--- src/rtl/seq_mult_pkg.sv ---
// Shared types and helpers for the seq_mult shift-and-add multiplier.
package seq_mult_pkg;

  typedef enum logic [1:0] {
    IDLE   = 2'd0,
    RUN    = 2'd1,
    FINISH = 2'd2
  } state_t;

  // Width of the iteration counter for a WIDTH-bit multiplier.
  function automatic int cnt_w(input int width);
    return $clog2(width);
  endfunction

endpackage

--- src/rtl/seq_mult_ctrl.sv ---
// Control FSM for seq_mult: sequences WIDTH RUN cycles plus one FINISH cycle,
// and generates accept, busy and the registered done strobe.
module seq_mult_ctrl
  import seq_mult_pkg::*;
#(
  parameter int WIDTH = 3
) (
  input  logic   clk,
  input  logic   rst_n,
  input  logic   start,
  output logic   accept,
  output logic   busy,
  output logic   done,
  output state_t state
);

  localparam int CW = cnt_w(WIDTH);

  state_t        state_next;
  logic [CW-1:0] count;
  logic          last_bit;

  assign last_bit = (count == CW'(WIDTH - 1));

  always_comb begin
    state_next = state;
    accept     = start && (state == IDLE || state == FINISH);
    busy       = (state != IDLE);
    case (state)
      IDLE:    if (accept) state_next = RUN;
      RUN:     if (last_bit) state_next = FINISH;
      FINISH:  state_next = accept ? RUN : IDLE;
      default: state_next = IDLE;
    endcase
  end

  // done is registered so it rises together with the product register.
  always_ff @(posedge clk or negedge rst_n) begin
    if (!rst_n) begin
      state <= IDLE;
      count <= '0;
      done  <= 1'b0;
    end else begin
      state <= state_next;
      done  <= (state == FINISH);
      if (accept)
        count <= '0;
      else if (state == RUN)
        count <= count + 1'b1;
    end
  end

endmodule

--- src/rtl/seq_mult.sv ---
// Sequential shift-and-add multiplier, one multiplier bit per clock.
// Define SEQ_MULT_SIGNED_EN for two's complement operands.
module seq_mult
  import seq_mult_pkg::*;
#(
  parameter int WIDTH = 3
) (
  input  logic               clk,
  input  logic               rst_n,
  input  logic               start,
  input  logic [WIDTH-1:0]   a,
  input  logic [WIDTH-1:0]   b,
  output logic               busy,
  output logic               done,
  output logic [2*WIDTH-1:0] p
);

  logic               accept;
  state_t             state;
  logic [2*WIDTH-1:0] mcand;
  logic [WIDTH-1:0]   mplier;
  logic [2*WIDTH-1:0] acc;
  logic [WIDTH-1:0]   a_mag;
  logic [WIDTH-1:0]   b_mag;
  logic [2*WIDTH-1:0] result;

  seq_mult_ctrl #(.WIDTH(WIDTH)) u_ctrl (
    .clk    (clk),
    .rst_n  (rst_n),
    .start  (start),
    .accept (accept),
    .busy   (busy),
    .done   (done),
    .state  (state)
  );

`ifdef SEQ_MULT_SIGNED_EN
  logic sign;

  // Negating the most-negative value wraps to itself, which read as
  // unsigned is exactly its magnitude.
  assign a_mag  = a[WIDTH-1] ? -a : a;
  assign b_mag  = b[WIDTH-1] ? -b : b;
  assign result = sign ? -acc : acc;

  always_ff @(posedge clk or negedge rst_n) begin
    if (!rst_n)
      sign <= 1'b0;
    else if (accept)
      sign <= a[WIDTH-1] ^ b[WIDTH-1];
  end
`else
  assign a_mag  = a;
  assign b_mag  = b;
  assign result = acc;
`endif

  always_ff @(posedge clk or negedge rst_n) begin
    if (!rst_n) begin
      mcand  <= '0;
      mplier <= '0;
      acc    <= '0;
      p      <= '0;
    end else begin
      // In a back-to-back FINISH, p captures the old acc before it is cleared.
      if (state == FINISH)
        p <= result;
      if (accept) begin
        mcand  <= {{WIDTH{1'b0}}, a_mag};
        mplier <= b_mag;
        acc    <= '0;
      end else if (state == RUN) begin
        if (mplier[0])
          acc <= acc + mcand;
        mcand  <= mcand << 1;
        mplier <= mplier >> 1;
      end
    end
  end

endmodule
--- config.mk ---
export PLATFORM = ihp-sg13g2
export DESIGN_NAME = seq_mult
export DESIGN_NICKNAME = d
export VERILOG_FILES = /design/src/rtl/seq_mult_pkg.sv /design/src/rtl/seq_mult_ctrl.sv /design/src/rtl/seq_mult.sv
export SDC_FILE = /design/constraint.sdc
export NUM_CORES = 1
export LEC_CHECK = 0
export ABC_CLOCK_PERIOD_IN_PS = 2850
export BUFFER_PORTS_ARGS = -buffer_cell sg13g2_buf_2
export CORE_MARGIN = 20
export CORE_UTILIZATION = 50
export DETAILED_ROUTE_END_ITERATION = 8
export PLACE_DENSITY_LB_ADDON = 0.05
export SLEW_MARGIN = 20
export SYNTH_ARGS = -nofsm -noshare
export SYNTH_HDL_FRONTEND = slang
export SYNTH_SLANG_ARGS = --single-unit
export TNS_END_PERCENT = 5
--- constraint.sdc ---
create_clock -name clk -period 2.85 [get_ports clk]
set_input_delay 0.1425 -clock clk [delete_from_list [all_inputs] [get_ports clk]]
set_output_delay 0.1425 -clock clk [all_outputs]
set_load 0.1 [all_outputs]
==> results.toml, run 1 <==
[global_route]
grt_max_degree = 9
metal3_usage = 0.0721
metal4_usage = 0
grt-ovfl-total = 0
use_metal2 = 0.121
grt_usage = 0.0467
grt_pass1_wl_mm = 6.42
antenna_found_initial = 0
busiest_layer = "Metal2"
grt_pass1_vias = 1123

[clock_tree]
cts_sinks = 26
clockBufferDepth = 2
clk_pin_slew_ps = 50
post_cts_resized = 0
cts-htree-levels = 2
cts_tree = "built"
ctsHoldBuffers = 0
cts_root_buf = "buf_4"
postCtsSetupBuffers = 0
clock_latency_ps = 200
numCtsBuffers = 5

[place]
globalplace.congestion = 0.484
dpl.hpwl_mm = 2.97
io_buffers = 16
place_ws_ps = 1740
placed_cells = 171

[die]
die_w_um = 111
die_h_um = 111
die-area_um2 = 12200
ios = 17
start_util = 0.552
core_area_um2 = 4500
tap-cell-count = 0
rows = 17

[worst_setup_path]
cpMostUsedCell = "buf_1"
cp_num_buf_inv = 3
required_ps = 2710
crit_type = "reg2out"
end_kind = "output pin"
worstPathArrival_ps = 1040
cp_max_fo = 8
critPathTopFamily = "buffers and inverters"
crit_cells = 4
startpoint_type = "register"
worst_path_max_delay_cell = "buf_2"
slowest_delay_ps = 210
r2r_cells = 6
path_cells = "buf_1 -> buf_1 -> or2_1 -> buf_2"

[pwr]
seqPwrFrac = 0.515
cellPowerDensity_nw_per_um2 = 554
p_clk_frac = 0.097
p_leak_nw = 120
irDropWorstVdd_v = 0.00490
total_power_w = 0.00152
intPower_w = 0.000989
p_sw_w = 0.000533
pwr-share-comb = 0.388
swShare = 0.350

[synth]
synth-seq-area-share = 0.512
synth_cells = 151
synth.distinct_cells = 23
synth-xor-area-share = 0.0467
synth_compound_area_frac = 0.153
synthMuxAreaShare = 0.0664
synth_top_cell_area_share = 0.512
synth_comb_area_leader = "simple AND/OR/NAND/NOR gates"
ys_ff_latch = 26
syn-cell-area_um2 = 2490
synth_top_cell_by_area = "dfrbpq_1"
syn_nets = 160
synthSimpleGateAreaFrac = 0.180
syn_area_per_cell_um2 = 16.5
ys_top_cells_by_area = "dfrbpq_1 (51%), o21ai_1 (6.6%), mux2_1 (5.8%), nand2_1 (4.4%), xnor2_1 (4.1%)"
yosysWarnings = 1

[finish]
drive_above_1_share = 0.129
area_growth_pct = 10.4
diodes = 0
stdcell_count = 178
seq_area_um2 = 1270
layout.nets = 187
multi_input_area_um2 = 1110
n_fill_cell = 251

[status]
status = "finished clean"

[flow_run]
cap_violations = 0

[timing]
max_slew_margin = 0.909
worst_slack_ps = 1670
post-route-period-util = 0.415
hold_ws_ps = 157
fmax_ghz = 0.845
timing.final.crit_period_ps = 1180
setup_viol = 0
hold_viol = 0
tightest_slew_ps = 229
fin_setup_tns_ps = 0
drv_fanout = 0
rsz0062_at_grt = "no"
slew_viol_final = 0
fin_worst_skew_ps = 3.72

[drt]
drc_errors = 0
routedWlPerCell_um = 21.8
first_iter_violations = 61
ant_nets = 0
dr.pass1.iters = 4
vias = 1076
vias_per_cell = 6.04
routed_wl_mm = 3.88

[hold_path]
hp-class = "in2async"
worst paths after layout:
check / from / to / slack (ps)
worst max register to register: mcand[0] / acc[4] / 1700
max in group asynchronous: rst_n / acc[5] / 2160
worst min register to register: p[1] / p[1] / 290
worst max-delay path: u_ctrl.state[0] / busy / 1670
worst min-delay path: rst_n / u_ctrl.count[0] / 160
min in group clk: a[0] / mcand[0] / 170
Yosys cell counts, drive strengths merged:
cell     n
a21o     3
a21oi    9
a221oi   3
a22oi    5
and2     6
and3     1
buf      6
dfrbpq  26
inv     11
mux2     9
nand2   16
nand2b   9
nand3    3
nor2     7
nor2b    4
nor3     2
nor4     1
o21ai   18
or2      4
xnor2    7
xor2     1
per-stage QoR:
stage	cell area [µm²]	utilization
detailed placement	2660	0.591
finish	2750	0.610
global placement	2660	0.591
global route	2750	0.610
CTS	2750	0.610
floorplan	2490	-
flip-flops by register name (all words and copies together) (netlist names):
register / cells
u_ctrl.state: 2
mcand: 6
p: 6
mplier: 3
acc: 6
u_ctrl.done: 1
u_ctrl.count: 2
cells by family after synthesis:
| group | count (synthesis) |
|---|---|
| mux | 9 |
| compound gates | 38 |
| flops | 26 |
| xor+xnor | 8 |
| buf+inv | 17 |
| simple gates | 53 |
power by group through the flow:
stage / logic [W] / registers, W / clock network [W]
3_5_place_dp: 0.000593 / 0.000793 / 0
3_3_place_gp: 0.000582 / 0.000785 / 0
2_1_floorplan: 0.000361 / 0.000897 / 0
5_1_grt: 0.000651 / 0.000799 / 0.000161
4_1_cts: 0.000595 / 0.000786 / 0.000150
6_report: 0.000590 / 0.000784 / 0.000148
layout make-up:
class                           count  share of cell area
Clock buffer                        5              0.0264
Clock inverter                      2             0.00397
Inverter                           11              0.0218
Multi-Input combinational cell    108               0.404
Sequential cell                    26               0.464
Timing Repair Buffer               26              0.0793
worst reg2reg max path, delay by kind of cell (launching register included):
| kind | cells | stage delay (ps) |
|---|---|---|
| multiplexers | 1 | 110 |
| AO/OA/AOI/OAI | 3 | 440 |
| AND/OR/NAND/NOR | 1 | 120 |
| XOR/XNOR | 1 | 120 |
| flip-flops | 1 | 250 |
layout by cell type (no fill, tap or decap):
master and count:
a21o_1 3, nand2_2 1, nor2b_1 4, nand2b_1 9
buf_4 5, inv_1 13, or2_1 4, dfrbpq_1 26
nor4_1 1, o21ai_1 18, buf_2 16, mux2_1 8
xor2_1 1, buf_1 10, and3_1 1, a22oi_1 5
nor3_1 2, a21oi_1 9, nor2_1 7, xnor2_1 7
mux2_2 1, a221oi_1 3, nand2_1 15, and2_1 6
nand3_1 3
routing by layer:
layer   up-vias  wire, µm
Metal5        -         0
Metal4        0        21
Metal3       10      1750
Metal2      484      2120
Metal1      582         -
Note: power is estimated with default switching activity, not from simulation.
==> run 2: changes to the inputs <==
--- a/config.mk
+++ b/config.mk
@@ -5,7 +5,7 @@
 export SDC_FILE = /design/constraint.sdc
 export NUM_CORES = 1
 export LEC_CHECK = 0
-export ABC_CLOCK_PERIOD_IN_PS = 2850
+export ABC_CLOCK_PERIOD_IN_PS = 1000
 export BUFFER_PORTS_ARGS = -buffer_cell sg13g2_buf_2
 export CORE_MARGIN = 20
 export CORE_UTILIZATION = 50
==> constraint.sdc (replaced) <==
create_clock -name clk -period 1 [get_ports clk]
set_input_delay 0.05 -clock clk [delete_from_list [all_inputs] [get_ports clk]]
set_output_delay 0.05 -clock clk [all_outputs]
set_load 0.1 [all_outputs]
==> run 2 against run 1 <==
Compared with the run above: the flow now finishes with violations (setup timing); worst setup slack got worse by 1800 ps; utilization is 3.9 points higher; global-route usage up 0.56 points; largest power group unchanged; sequential power grew to 2.8 times the previous value; largest cell class unchanged; register-to-register slack got worse by 1800 ps; critical path type is now reg2reg; clock power rose to 2.8 times the previous value.
==> results.toml, run 2 (synthesis results as in run 1) <==
[worst_setup_path]
startpoint_type = "register"
r2r_slack_ps = -90
end_kind = "register"
worstPathArrival_ps = 1160
cp_max_fo = 3
worst_path_max_delay_cell = "dfrbpq_2"
path_cells = "nand3_1 -> a21o_1 -> a221oi_1 -> or2_1 -> xor2_1 -> o21ai_1"
startpoint = "mcand[0]"
slowest_delay_ps = 200
required_ps = 1070
r2r_start = "mcand[0]"
crit_type = "reg2reg"

[pwr]
intPower_w = 0.00297
seqPwrFrac = 0.482
cellPowerDensity_nw_per_um2 = 1570
p_sw_w = 0.00160
p_leak_nw = 114
swShare = 0.351
irDropWorstVdd_v = 0.0105
p_clk_frac = 0.089
pwr-share-comb = 0.428

[finish]
layout.nets = 206
drive_above_1_share = 0.152
final_util = 0.649
stdcell_area_um2 = 2920
reg_top3 = "acc x6, mcand x6, p x6"
diodes = 0
stdcell_count = 197
area_growth_pct = 17.4
final_cell_mix = "buf_1 (26), dfrbpq_1 (23), o21ai_1 (18)"
final_common_cell = "buf_1"

[place]
globalplace.congestion = 0.484
io_buffers = 16
placed_cells = 189
dpl.hpwl_mm = 3.34
place_ws_ps = -77.1
place_area_um2 = 2790

[timing]
rsz0062_at_grt = "yes"
tightest_slew_ps = 245
hold_viol = 0
fin_worst_skew_ps = 7.44
slew_viol_final = 0
setup_viol = 3
worst_slack_ps = -86.6
fmax_ghz = 0.920
timing.final.crit_period_ps = 1090
max_slew_margin = 0.902
drv_fanout = 0
post-route-period-util = 1.09

[drt]
routed_wl_mm = 4.33
routed-wl-metal4_um = 108
highest_layer = "Metal4"
dr.pass1.iters = 4
vias = 1154
metal3WireLength_mm = 1.87
first_iter_violations = 70
ant_nets = 0
drc_errors = 0
vias_per_cell = 5.86
routedWlPerCell_um = 22.0
metal2_length_mm = 2.35

[global_route]
grt_pass1_vias = 1219
grt-ovfl-total = 0
antenna_found_initial = 0
grt_pass1_wl_mm = 7.10
grt_usage = 0.0523
grt_max_degree = 9

[clock_tree]
cts_tree = "built"
clockBufferDepth = 2
cts_sinks = 26
clk_pin_slew_ps = 50
cts_root_buf = "buf_4"
ctsHoldBuffers = 0
cts-htree-levels = 2
numCtsBuffers = 5
clock_latency_ps = 200

[die]
rows = 17
tap-cell-count = 0
ios = 17
die_h_um = 111
core_area_um2 = 4500
die_w_um = 111
start_util = 0.552
die-area_um2 = 12200

[status]
violations = "setup timing"
status = "finished, violations left"

[flow_run]
cap_violations = 0

[hold_path]
hp-class = "in2async"
==> run 2: cell types whose count changed in the layout (fill, tap and decap cells not counted) <==
cell	previous run	this run
dfrbpq_1	26	23
and2_2	0	1
dfrbpq_2	0	3
buf_8	0	1
buf_1	10	26
buf_4	5	7
and2_1	6	5
==> run 2: worst paths after layout <==
check,end,depth (start not counted)
min in group clk,mcand[0],3
hold / removal,u_ctrl.state[1],1
setup / recovery,acc[5],6
max in group asynchronous,acc[2],2
setup reg to reg,acc[5],6
hold reg to reg,p[1],2
==> run 2: layout make-up <==
type	instances	area [µm²]
Clock buffer	5	72.6
Clock inverter	2	10.9
Fill cell	236	1580
Inverter	11	59.9
Multi-Input combinational cell	108	1110
Sequential cell	26	1280
Timing Repair Buffer	45	386
==> run 2: power groups by stage <==
| stage | Combinational [W] | Clock [W] | Sequential [W] |
|---|---|---|---|
| floorplan | 0.00103 | 0 | 0.00256 |
| global placement | 0.00183 | 0 | 0.00219 |
| detailed placement | 0.00188 | 0 | 0.00222 |
| CTS | 0.00191 | 0.000427 | 0.00221 |
| global route | 0.00213 | 0.000466 | 0.00224 |
| finish | 0.00196 | 0.000409 | 0.00221 |
==> run 2: routing by layer <==
metal | global-route usage | up-vias
Metal5 | 0 | -
Metal2 | 0.128 | 511
Metal4 | 0.00352 | 0
Metal1 | - | 625
Metal3 | 0.0833 | 18
==> run 2: through the flow <==
stage | setup TNS (ps) | hold slack, ps | total power [W]
after detailed placement | -177 | 251 | 0.00409
after floorplan | -2.54 | 147 | 0.00359
final | -224 | 55.2 | 0.00457
after CTS | -221 | 44.1 | 0.00455
after global placement | -16.5 | 247 | 0.00402
after global routing | -532 | 36.7 | 0.00484
==> run 2: critical path: cells and delay by family, from the launching register on <==
kind / cells / cell delay, ps
AOI/OAI and AO/OA: 3 / 400
and+or+nand+nor: 2 / 250
DFF: 1 / 200
xor gates and xnor gates: 1 / 110
==> run 2: repair_timing <==
action                     CTS  global route
pin swaps                    4             2
resized for setup            6             4
hold endpoints to repair     0             0
setup endpoints to repair    4             7
setup buffers                1             0
==> run 3: changes to the inputs <==
--- a/config.mk
+++ b/config.mk
@@ -7,7 +7,7 @@
 export LEC_CHECK = 0
 export ABC_CLOCK_PERIOD_IN_PS = 1000
 export BUFFER_PORTS_ARGS = -buffer_cell sg13g2_buf_2
-export CORE_MARGIN = 20
+export CORE_MARGIN = 18
 export CORE_UTILIZATION = 50
 export DETAILED_ROUTE_END_ITERATION = 8
 export PLACE_DENSITY_LB_ADDON = 0.05
==> run 3 against run 2 <==
Compared with the run above: count of clock-buffer cells in the layout is the same; total power is 0.88% lower; final cell count shrank 2.0%; non-clock buffer count shrank 4; global-route usage rose by 0.12 points; final area down 0.31%; largest power group unchanged; clock power is 1% lower; the flow still finishes with violations (setup timing); utilization decreased by 3.8 points.
==> results.toml, run 3 (synthesis results as in run 1) <==
[die]
ios = 17
start_util = 0.522
die-area_um2 = 11300
core_area_um2 = 4770
die_h_um = 107
die_w_um = 107
rows = 18
tap-cell-count = 0

[finish]
final_util = 0.611
layout.nets = 202
stdcell_count = 193
reg_top3 = "acc x6, mcand x6, p x6"
drive_above_1_share = 0.181
diodes = 0
final_cell_mix = "dfrbpq_1 (21), buf_1 (21), o21ai_1 (18)"
n_fill_cell = 266
area_growth_pct = 17.1

[worst_setup_path]
worstPathArrival_ps = 1130
end_kind = "register"
crit_type = "reg2reg"
required_ps = 1080
r2r_slack_ps = -50
cp_max_fo = 3
startpoint_type = "register"

[pwr]
seqPwrFrac = 0.489
irDropWorstVdd_v = 0.00672
p_leak_nw = 128
p_sw_w = 0.00157
swShare = 0.346
p_clk_frac = 0.089
intPower_w = 0.00296
cellPowerDensity_nw_per_um2 = 1560
pwr-share-comb = 0.422

[drt]
dr.pass1.iters = 4
drc_errors = 0
vias = 1132
routed_wl_mm = 4.07
vias_per_cell = 5.87
routedWlPerCell_um = 21.1
ant_nets = 0
first_iter_violations = 88

[global_route]
grt_pass1_vias = 1116
grt_pass1_wl_mm = 6.57
grt-ovfl-total = 0
grt_usage = 0.0534
grt_max_degree = 9
antenna_found_initial = 0

[timing]
setup_viol = 3
slew_viol_final = 0
fin_worst_skew_ps = 2.78
hold_viol = 0
timing.final.crit_period_ps = 1050
max_slew_margin = 0.912
rsz0062_at_grt = "yes"
worst_slack_ps = -48.4
fin_setup_tns_ps = -90.8
hold_ws_ps = 73.0
tightest_slew_ps = 220
drv_fanout = 0
post-route-period-util = 1.05
fmax_ghz = 0.954

[clock_tree]
cts_root_buf = "buf_4"
cts_tree = "built"
clk_pin_slew_ps = 40
clock_latency_ps = 190
ctsHoldBuffers = 0
cts-htree-levels = 2
numCtsBuffers = 5
cts_sinks = 26
clockBufferDepth = 2

[place]
placed_cells = 184
dpl.hpwl_mm = 3.15
place_ws_ps = -59.1
globalplace.congestion = 0.474
io_buffers = 16

[status]
status = "finished, violations left"
violations = "setup timing"

[hold_path]
hp-class = "in2reg"

[flow_run]
cap_violations = 0
==> run 3: worst paths after layout <==
| check | from | end | depth (start not counted) |
|---|---|---|---|
| min in group asynchronous | rst_n | u_ctrl.count[0] | 1 |
| hold reg to reg | p[3] | p[3] | 2 |
| hold / removal | a[0] | mcand[0] | 3 |
| setup / recovery | mcand[0] | acc[5] | 6 |
| max in group asynchronous | rst_n | p[3] | 2 |
| setup reg to reg | mcand[0] | acc[5] | 6 |
==> run 3: metal layers <==
layer	routed length [µm]	share of wire	track usage
Metal2	2230	0.55	0.138
Metal5	0	0	0
Metal4	123	0.030	0
Metal3	1710	0.42	0.0824
==> run 3: timing repair <==
action                                 CTS  global route
endpoints found under the hold margin    0             0
gates resized for setup                  4            12
pin swaps                                5             6
cloned                                   0             0
setup buffers                            2             0
setup endpoints to repair                4             7
==> run 3: final cells by class <==
| cell class | count | area, µm² | share of cell area |
|---|---|---|---|
| inverters | 11 | 59.9 | 0.0206 |
| flip-flops and latches | 26 | 1280 | 0.440 |
| clock buffers | 5 | 72.6 | 0.0249 |
| clock inverters | 2 | 10.9 | 0.00374 |
| repair buffers | 41 | 359 | 0.123 |
| multi-input cells | 108 | 1130 | 0.387 |
==> run 3: power groups by stage <==
stage / Combinational, W / Clock (W) / Sequential, W
4_1_cts: 0.00186 / 0.000422 / 0.00220
2_1_floorplan: 0.00103 / 0 / 0.00256
6_report: 0.00191 / 0.000404 / 0.00222
5_1_grt: 0.00208 / 0.000466 / 0.00226
3_5_place_dp: 0.00182 / 0 / 0.00222
3_3_place_gp: 0.00179 / 0 / 0.00220
==> run 3: metrics by stage <==
step / cell area [µm²] / total power (W)
global placement: 2760 / 0.00399
global route: 2910 / 0.00481
floorplan: 2490 / 0.00359
CTS: 2860 / 0.00448
detailed placement: 2760 / 0.00404
finish: 2910 / 0.00453
==> run 3: worst max-delay path, stage by stage (launching register included) <==
cell	delay (ps)
dfrbpq_2	200
nand3_1	100
a21o_1	150
a221oi_1	160
or2_1	140
xor2_1	110
o21ai_1	70
